==> config.mk <==
export PLATFORM = ihp-sg13g2
export DESIGN_NAME = hazard_stall_ctrl
export DESIGN_NICKNAME = d
export VERILOG_FILES = /design/src/rtl/hazard_stall_ctrl.sv
export SDC_FILE = /design/constraint.sdc
export NUM_CORES = 1
export LEC_CHECK = 0
export BUFFER_PORTS_ARGS = -buffer_cell sg13g2_buf_2
export CAP_MARGIN = 40
export CORE_AREA = 24 24 87 90
export CTS_CLUSTER_DIAMETER = 200
export DETAILED_ROUTE_END_ITERATION = 7
export DIE_AREA = 0 0 111 114
export PLACE_DENSITY_LB_ADDON = 0.08
export SLEW_MARGIN = 10
export SYNTH_ARGS = -nofsm -noshare
export SYNTH_HDL_FRONTEND = slang
export SYNTH_SLANG_ARGS = --single-unit
==> constraint.sdc <==
create_clock -name clk -period 2.46 [get_ports clk]
set_clock_uncertainty 0.15 [all_clocks]
set_input_delay 0.738 -clock clk [delete_from_list [all_inputs] [get_ports clk]]
set_output_delay 0.738 -clock clk [all_outputs]
set_load 0.03 [all_outputs]
==> src/rtl/hazard_stall_ctrl.sv <==
`default_nettype none
// ============================================================================
// Module   : hazard_stall_ctrl
// Purpose  : Load-use stall, branch flush and mul/div freeze sequencing for
//            the 5-stage pipeline. Optional macro HAZARD_PERF_EN adds
//            saturating performance counters.
// Revision : 1.0 - initial release
// ============================================================================
module hazard_stall_ctrl #(
    parameter int MD_TIMEOUT = 64,
    parameter int CNT_W      = 8
) (
    input  logic       clk,
    input  logic       rst,
    input  logic       ID_EX_memread,
    input  logic [4:0] ID_EX_wr_reg,
    input  logic [4:0] IF_ID_rs1,
    input  logic [4:0] IF_ID_rs2,
    input  logic       IF_ID_use_rs1,
    input  logic       IF_ID_use_rs2,
    input  logic       ID_EX_muldiv,
    input  logic       md_done,
    input  logic       branch_taken,
    output logic       md_start,
    output logic       pc_write,
    output logic       IF_ID_write,
    output logic       ID_EX_write,
    output logic       IF_ID_flush,
    output logic       ID_EX_bubble,
    output logic       EX_MEM_bubble,
    output logic       md_timeout
`ifdef HAZARD_PERF_EN
    ,
    output logic [31:0] perf_loaduse_cnt,
    output logic [31:0] perf_md_cnt,
    output logic [31:0] perf_flush_cnt
`endif
);

    typedef enum logic [0:0] {
        RUN     = 1'b0,
        MD_BUSY = 1'b1
    } state_t;

    state_t           state;
    logic [CNT_W-1:0] md_cnt;
    logic             load_use;
    logic             md_expire;
    logic             loaduse_stall;

    assign load_use = ID_EX_memread && (ID_EX_wr_reg != 5'd0) &&
                      ((IF_ID_use_rs1 && (IF_ID_rs1 == ID_EX_wr_reg)) ||
                       (IF_ID_use_rs2 && (IF_ID_rs2 == ID_EX_wr_reg)));

    assign md_expire = (md_cnt == CNT_W'(MD_TIMEOUT - 1));

    assign loaduse_stall = !rst && (state == RUN) && !branch_taken &&
                           !ID_EX_muldiv && load_use;

    // Outputs are forced to pass-through values while rst is held.
    always_comb begin
        md_start      = 1'b0;
        pc_write      = 1'b1;
        IF_ID_write   = 1'b1;
        ID_EX_write   = 1'b1;
        IF_ID_flush   = 1'b0;
        ID_EX_bubble  = 1'b0;
        EX_MEM_bubble = 1'b0;
        if (!rst) begin
            if (state == RUN) begin
                if (branch_taken) begin
                    IF_ID_flush  = 1'b1;
                    ID_EX_bubble = 1'b1;
                end else if (ID_EX_muldiv) begin
                    md_start      = 1'b1;
                    pc_write      = 1'b0;
                    IF_ID_write   = 1'b0;
                    ID_EX_write   = 1'b0;
                    EX_MEM_bubble = 1'b1;
                end else if (load_use) begin
                    pc_write     = 1'b0;
                    IF_ID_write  = 1'b0;
                    ID_EX_bubble = 1'b1;
                end
            end else if (!md_done && !md_expire) begin
                pc_write      = 1'b0;
                IF_ID_write   = 1'b0;
                ID_EX_write   = 1'b0;
                EX_MEM_bubble = 1'b1;
            end
        end
    end

    always_ff @(posedge clk or posedge rst) begin
        if (rst) begin
            state      <= RUN;
            md_cnt     <= '0;
            md_timeout <= 1'b0;
        end else if (state == RUN) begin
            if (!branch_taken && ID_EX_muldiv) begin
                state  <= MD_BUSY;
                md_cnt <= '0;
            end
        end else begin
            if (md_done) begin
                state <= RUN;
            end else if (md_expire) begin
                state      <= RUN;
                md_timeout <= 1'b1;
            end else begin
                md_cnt <= md_cnt + 1'b1;
            end
        end
    end

`ifdef HAZARD_PERF_EN
    always_ff @(posedge clk or posedge rst) begin
        if (rst) begin
            perf_loaduse_cnt <= '0;
            perf_md_cnt      <= '0;
            perf_flush_cnt   <= '0;
        end else begin
            if (loaduse_stall && (perf_loaduse_cnt != '1))
                perf_loaduse_cnt <= perf_loaduse_cnt + 32'd1;
            if (EX_MEM_bubble && (perf_md_cnt != '1))
                perf_md_cnt <= perf_md_cnt + 32'd1;
            if (IF_ID_flush && (perf_flush_cnt != '1))
                perf_flush_cnt <= perf_flush_cnt + 32'd1;
        end
    end
`else
    logic unused_perf;
    assign unused_perf = loaduse_stall;
`endif

endmodule
`default_nettype wire

==> results of run 1 <==
critical path: stages:
cell and delay, ns:
buf_16 0.06, xor2_1 0.11, nor4_2 0.14, a22oi_1 0.13, nor4_2 0.17, o21ai_1 0.10, buf_2 0.13
routing by layer:
| layer | up-vias | track usage [%] | part of all wire (%) | wire [um] |
|---|---|---|---|---|
| Metal1 | 365 | - | - | - |
| Metal2 | 292 | 7.98 | 48 | 1450 |
| Metal3 | 4 | 6.31 | 51 | 1540 |
| Metal4 | 0 | 0 | 0.60 | 18 |
| Metal5 | - | 0 | 0 | 0 |
layout make-up:
| cell class | instances | area share [%] |
|---|---|---|
| repair buffers | 35 | 23.7 |
| clock buffers | 3 | 1.60 |
| multi-input cells | 64 | 43.7 |
| flip-flops and latches | 10 | 28.9 |
| inverters | 6 | 2.03 |
through the flow:
| stage | std cells | hold WS (ns) | TNS [ns] | total power [mW] |
|---|---|---|---|---|
| detailed placement | 114 | 0.125 | -0.146 | 0.312 |
| global placement | 114 | 0.121 | -0.0518 | 0.312 |
| global route | 118 | 0.163 | -0.204 | 0.394 |
| finish | 118 | 0.137 | -0.0135 | 0.378 |
| CTS | 118 | 0.143 | -0.00531 | 0.379 |
| floorplan | 81 | 0.122 | -0.0575 | 0.284 |
sequential cells by signal, summed over array words and instances, names as in the netlist:
name / cells
md_cnt: 8
md_timeout: 1
state: 1
how the worst min path moves through the flow:
stage / slack, ns / start / end
2_1_floorplan: 0.12 / md_cnt[7] / md_cnt[7]
3_3_place_gp: 0.12 / md_timeout / md_timeout
3_5_place_dp: 0.12 / md_timeout / md_timeout
4_1_cts: 0.14 / md_timeout / md_timeout
5_1_grt: 0.16 / md_timeout / md_timeout
6_report: 0.14 / md_timeout / md_timeout
cells in the final DEF (no fill, tap or decap), types with 5 or more instances in the layout:
| cell | count |
|---|---|
| buf_2 | 28 |
| o21ai_1 | 5 |
| dfrbpq_1 | 10 |
| nor2b_1 | 6 |
| xor2_1 | 8 |
| inv_1 | 5 |
| buf_1 | 5 |
| nor2_1 | 5 |
| a21oi_1 | 5 |
power by group through the flow:
stage / Combinational, mW / Clock [mW] / Sequential [mW]
after floorplan: 0.0398 / 0 / 0.244
after global placement: 0.0661 / 0 / 0.246
after detailed placement: 0.0658 / 0 / 0.246
after CTS: 0.0755 / 0.0619 / 0.242
after global routing: 0.0821 / 0.0690 / 0.243
final: 0.0761 / 0.0591 / 0.243
timing repair:
| item | CTS | global route |
|---|---|---|
| setup endpoints to repair | 2 | 3 |
| hold endpoints to repair | 0 | 0 |
| hold buffers | 0 | 0 |
| pin swaps | 8 | 2 |
| gates resized for setup | 9 | 1 |
| setup buffers | 2 | 0 |
kinds of logic after synthesis:
logic type                share of synthesized area (%)
DFF                                                39.5
xor gates and xnor gates                           12.9
and+or+nand+nor                                    28.9
AOI/OAI and AO/OA                                  9.35
buffers and inverters                              3.36
muxes                                              5.99
==> metrics.csv, run 1 <==
metric,value,unit
reg2reg_to,md_cnt[5],
synth_top_area_share,39.5,%
synth_most_common_cell,dfrbpq_1,
hold_class,reg -> reg,
clk_latency,0.16,ns
syn_nets,104,
tightest_slew,0.309,ns
grt_use_total,3.53,%
vias,661,
regArea,490,um^2
end_kind,output port,
yosysTopAreaCell,dfrbpq_1,
start_util,32.6,%
cts_tree,built,
drive_above_1_share,33.1,%
synth.yosys.warnings,1,
die_w,111,um
synth_area,0.00124,mm^2
drt_pass1_iterations,5,
fp.dieH,114,um
fin_util,44.6,%
synthCells,81,
switching_share,20.2,%
hold_depth,1,
dpl-instance-area,0.00153,mm^2
rrSetupSlack,1.10,ns
drv_fanout,0,
setup.worst_path.end,pc_write,
synth_area_leaders,"dfrbpq_1, xor2_1, mux2_1",
violations,negative setup slack,
routabilityCongestion,0.516,
critPathKind,in -> out,
final_hold_viol_count,0,
crit_required,1.57,ns
avgViaCountPerCell,5.60,
multi_input_area,742,um^2
clock-sinks,10,
ant_nets,0,
taps,0,
max_slew_margin,87.7,%
final_cell_area,0.00170,mm^2
grt_pass1_vias,721,
ys_seq_area_share,39.5,%
nets,143,
path_clk_slew,0.06,ns
grt_overflow,0,
period_share,100,%
cts_buffer_depth,2,
status,finished with violations,
p_comb_share,20.1,%
place_ws,-0.0732,ns
dr.first_iter.drc_count,36,
synth_seq_cells,10,
reg2regPathDepth,5,
cts_buffers,3,
seq_power_share,64.2,%
p_clk_share,15.6,%
num_rows,16,
slew_violations,0,
numPortBuffers,30,
htreeDepth,1,
core,0.00380,mm^2
die_area,0.0127,mm^2
p_switching,0.0765,mW
area_delta_synth_final,36.7,%
fmax,405,MHz
startpoint,ID_EX_wr_reg[1],
antenna_cells,0,
setup.worst_path.start_class,input pin,
min_period,2.47,ns
setup_viol_count_final,2,
p_int,0.301,mW
finalWirelength,3.01,mm
num_io_pins,31,
wl_per_cell,25.5,um
cap_violations,0,
timing.final.ws_setup,-0.00673,ns
grt_setup_unrepaired,true,
crit_fanout,3,
r2r_start,md_cnt[3],
grt_pass1_wl,4.63,mm
fillers,252,
ys_top_cells_by_count,"dfrbpq_1, xor2_1, nor2b_1",
root_buffer,buf_2,
leakage,138,nW
synth_cell_types,24,
dp_hpwl,2.44,mm
grt_max_degree,8,
syn_area_per_cell,15.3,um^2
critPathArrivalTime,1.58,ns
synth_flop_cell,dfrbpq_1,
powerDensity,223,mW/mm^2
peakVddDrop,1190,uV
antenna_found_initial,0,
drc_errors,0,
Power figures use the tool's default switching activity.
==> run 2: changes to the inputs <==
--- a/config.mk
+++ b/config.mk
@@ -11,7 +11,9 @@
 export CTS_CLUSTER_DIAMETER = 200
 export DETAILED_ROUTE_END_ITERATION = 7
 export DIE_AREA = 0 0 111 114
+export MAX_ROUTING_LAYER = Metal4
 export PLACE_DENSITY_LB_ADDON = 0.08
+export SETUP_SLACK_MARGIN = 0.05
 export SLEW_MARGIN = 10
 export SYNTH_ARGS = -nofsm -noshare
 export SYNTH_HDL_FRONTEND = slang
==> metrics.csv, run 2 (synthesized netlist as in run 1, its figures left out) <==
metric,value,unit
drt_pass1_iterations,4,
stdcell_count,118,
cap_violations,0,
slew_violations,0,
tns,-0.0346,ns
antenna_cells,0,
taps,0,
grt_overflow,0,
cts_buffers,3,
cp_cell_sequence,"buf_16, xor2_1, nor4_2, a22oi_1, nor4_2, o21ai_1, buf_2",
final_hold_viol_count,0,
numPortBuffers,30,
crit_top_cell,nor4_2,
final_cell_area,0.00171,mm^2
drc_errors,0,
crit_required,1.57,ns
leakage,140,nW
num_rows,16,
worst_path_max_delay_cell,nor4_2,
dpl-instance-area,0.00154,mm^2
violations,negative setup slack,
finalPower,0.376,mW
largest_register,md_cnt,
vias,660,
avgViaCountPerCell,5.59,
wl_per_cell,25.7,um
status,finished with violations,
grt_pass1_vias,719,
crit_fanout,3,
peakVddDrop,1790,uV
die_w,111,um
core,0.00380,mm^2
critPathKind,in -> out,
cts_buffer_depth,2,
die_area,0.0127,mm^2
nets,143,
min_period,2.48,ns
setup.worst_path.start_class,input pin,
dp.cells,114,
grt_max_degree,8,
final_common_cell,buf_2,
finalWirelength,3.03,mm
root_buffer,buf_2,
drv_fanout,0,
critPathArrivalTime,1.59,ns
ant_nets,0,
max_stage_delay,0.17,ns
fin_hold_ws,0.135,ns
clk_latency,0.16,ns
area_delta_synth_final,37.9,%
timing.final.ws_setup,-0.0176,ns
hold_class,reg -> reg,
period_share,101,%
cts_tree,built,
dp_hpwl,2.45,mm
reg_top3,"md_cnt x8, md_timeout x1, state x1",
largest_reg_flops,8,
max_slew_margin,87.9,%
htreeDepth,1,
start_util,32.6,%
most-common-layout-cells,"buf_2, dfrbpq_1, xor2_1, nor2b_1",
routabilityCongestion,0.638,
clock-sinks,10,
num_io_pins,31,
fp.dieH,114,um
grt_use_total,4.84,%
grt_pass1_wl,4.67,mm
tightest_slew,0.304,ns
fmax,404,MHz
dr.first_iter.drc_count,52,
holdBufCountCts,0,
end_kind,output port,
powerDensity,220,mW/mm^2
antenna_found_initial,0,
grt_setup_unrepaired,true,
drive_above_1_share,33.1,%
fillers,239,
setup_viol_count_final,2,
path_clk_slew,0.06,ns
## run 2: changes by cell type in the layout (fill, tap and decap cells not counted)
cell | before | now
buf_16 | 1 | 2
buf_8 | 4 | 3
nor2_1 | 5 | 4
nor2_2 | 0 | 1
nor4_1 | 1 | 2
nor4_2 | 3 | 2
## run 2: what timing repair did
item	in CTS	in global routing
gates resized for setup	7	3
pin swaps	5	5
endpoints found under the setup margin	2	3
setup buffers	2	0
## run 2: final timing paths
path	to	cells after the start	slack [ns]	startpoint
hold reg to reg	md_timeout	1	0.14	md_timeout
max in group asynchronous	md_cnt[7]	3	1.15	rst
hold / removal	md_timeout	1	0.14	md_timeout
setup reg to reg	md_cnt[5]	5	1.09	md_cnt[3]
setup / recovery	pc_write	7	-0.02	ID_EX_wr_reg[1]
min in group asynchronous	state	2	0.80	rst
## run 2: report_power, final
| group | internal [mW] | total [mW] | switching, mW |
|---|---|---|---|
| Clock | 0.0243 | 0.0568 | 0.0324 |
| Combinational | 0.0439 | 0.0768 | 0.0328 |
| Sequential | 0.234 | 0.243 | 0.00848 |
## run 2: layout make-up
cell class	count	area, um^2	share of cell area, %
multi-input cells	64	735	42.9
flip-flops and latches	10	490	28.6
repair buffers	35	425	24.8
inverters	6	34.5	2.01
clock buffers	3	27.2	1.59
## run 2: per-stage QoR
stage,worst slack (ns),utilization (%)
3_5_place_dp,-0.0841,40.5
5_1_grt,-0.0879,45.0
3_3_place_gp,-0.0252,40.5
2_1_floorplan,-0.0575,-
4_1_cts,-0.00436,43.7
6_report,-0.0176,45.0
## run 2: per-layer routing
layer	track usage, %	vias to the layer above	wire length [um]
Metal1	-	366	-
Metal2	7.71	283	1470
Metal3	6.28	11	1530
Metal4	0	0	36
Metal5	-	-	0
## run 2: critical path: cells and delay by family
kind	cells	cell delay, ns
AO/OA/AOI/OAI	2	0.24
XOR/XNOR	1	0.11
buffers and inverters	2	0.19
AND/OR/NAND/NOR	2	0.32
==> run 3: changes to the inputs <==
--- a/config.mk
+++ b/config.mk
@@ -14,6 +14,7 @@
 export MAX_ROUTING_LAYER = Metal4
 export PLACE_DENSITY_LB_ADDON = 0.08
 export SETUP_SLACK_MARGIN = 0.05
+export SKIP_CTS_REPAIR_TIMING = 1
 export SLEW_MARGIN = 10
 export SYNTH_ARGS = -nofsm -noshare
 export SYNTH_HDL_FRONTEND = slang
==> metrics.csv, run 3 (synthesized netlist as in run 1, its figures left out) <==
metric,value,unit
dr.first_iter.drc_count,49,
stdcell_count,118,
largest_reg_flops,8,
crit_top_cell,nor4_2,
end_kind,output port,
setup_viol_count_final,2,
avgViaCountPerCell,5.64,
r2r_start,md_cnt[3],
numPortBuffers,30,
nets,143,
clk_latency,0.16,ns
cts_tree,built,
final_common_cell,buf_2,
period_share,100,%
min_from,md_timeout,
finalWirelength,3.06,mm
area_delta_synth_final,38.7,%
die_area,0.0127,mm^2
grt_setup_unrepaired,true,
clock-sinks,10,
violations,negative setup slack,
root_buffer,buf_2,
timing.final.ws_setup,-0.00465,ns
peakVddDrop,1270,uV
drive_above_1_share,33.9,%
drt_pass1_iterations,4,
crit_required,1.57,ns
core,0.00380,mm^2
antenna_found_initial,0,
grt_pass1_wl,4.44,mm
most-common-layout-cells,"buf_2, dfrbpq_1, xor2_1, nor2b_1",
leakage,141,nW
max_stage_delay,0.16,ns
cp_cell_sequence,"buf_16, xor2_1, nor4_2, a22oi_1, nor4_2, o21ai_1, buf_2",
fin_hold_ws,0.135,ns
crit_fanout,3,
cts_buffer_depth,2,
grt_max_degree,8,
slew_violations,0,
start_util,32.6,%
routabilityCongestion,0.638,
final_hold_viol_count,0,
multi_input_area,746,um^2
setup.worst_path.start_class,input pin,
grt_pass1_vias,703,
place_ws,-0.0841,ns
reg2reg_to,md_cnt[5],
fillers,235,
ant_nets,0,
fmax,406,MHz
min_period,2.46,ns
critPathKind,in -> out,
reg2regPathDepth,5,
largest_register,md_cnt,
path_clk_slew,0.06,ns
drc_errors,0,
grt_use_total,4.62,%
antenna_cells,0,
taps,0,
powerDensity,219,mW/mm^2
status,finished with violations,
wl_per_cell,25.9,um
hold_end,md_timeout,
cts_buffers,3,
vias,665,
worst_path_max_delay_cell,nor4_2,
rrSetupSlack,1.10,ns
num_io_pins,31,
critPathArrivalTime,1.58,ns
cap_violations,0,
grt_overflow,0,
num_rows,16,
drv_fanout,0,
dp_hpwl,2.45,mm
hold_depth,1,
dp.cells,114,
fp.dieH,114,um
regArea,490,um^2
hold_class,reg -> reg,
htreeDepth,1,
fin_util,45.3,%
reg_top3,"md_cnt x8, md_timeout x1, state x1",
max_slew_margin,87.9,%
die_w,111,um
tightest_slew,0.303,ns
run 3: cell types whose count changed in the layout (fill, tap and decap cells not counted):
cell,delta
nor4_1,-1
nor4_2,+1
run 3: routing by layer:
metal	wire, um	up-vias	GRT usage, %	share of wire [%]
Metal5	0	-	-	0
Metal4	28	0	0	0.92
Metal1	-	365	-	-
Metal2	1490	291	7.13	49
Metal3	1550	9	6.17	50
run 3: stage by stage:
stage          area (um^2)  setup TNS [ns]  power (mW)
3_3_place_gp          1540         -0.0501       0.313
4_1_cts               1570          -0.164       0.368
6_report              1720        -0.00866       0.377
5_1_grt               1720          -0.155       0.394
3_5_place_dp          1540          -0.167       0.312
2_1_floorplan         1250         -0.0575       0.284
run 3: layout make-up:
type                       count  share of cell area, %
multi-input combinational     64                   43.3
sequential                    10                   28.5
timing repair buffer          35                   24.7
inverter                       6                   2.00
clock buffer                   3                   1.58
run 3: critical path: cells and delay by family:
family | cells | cell delay (ns)
buffers and inverters | 2 | 0.19
and+or+nand+nor | 2 | 0.32
AOI/OAI and AO/OA | 2 | 0.23
xor gates and xnor gates | 1 | 0.11
run 3: where the power goes:
part | total, mW | switching [mW] | internal, mW
clock | 0.0565 | 0.0321 | 0.0242
sequential | 0.243 | 0.00848 | 0.234
combinational | 0.0779 | 0.0337 | 0.0442
run 3: how the worst max path moves through the flow:
stage | start | endpoint | slack (ns)
after global placement | ID_EX_wr_reg[0] | pc_write | -0.03
after global routing | IF_ID_rs1[3] | pc_write | -0.07
final | ID_EX_wr_reg[1] | pc_write | -0.005
after floorplan | ID_EX_wr_reg[0] | pc_write | -0.06
after CTS | ID_EX_wr_reg[0] | pc_write | -0.08
after detailed placement | ID_EX_wr_reg[0] | pc_write | -0.08
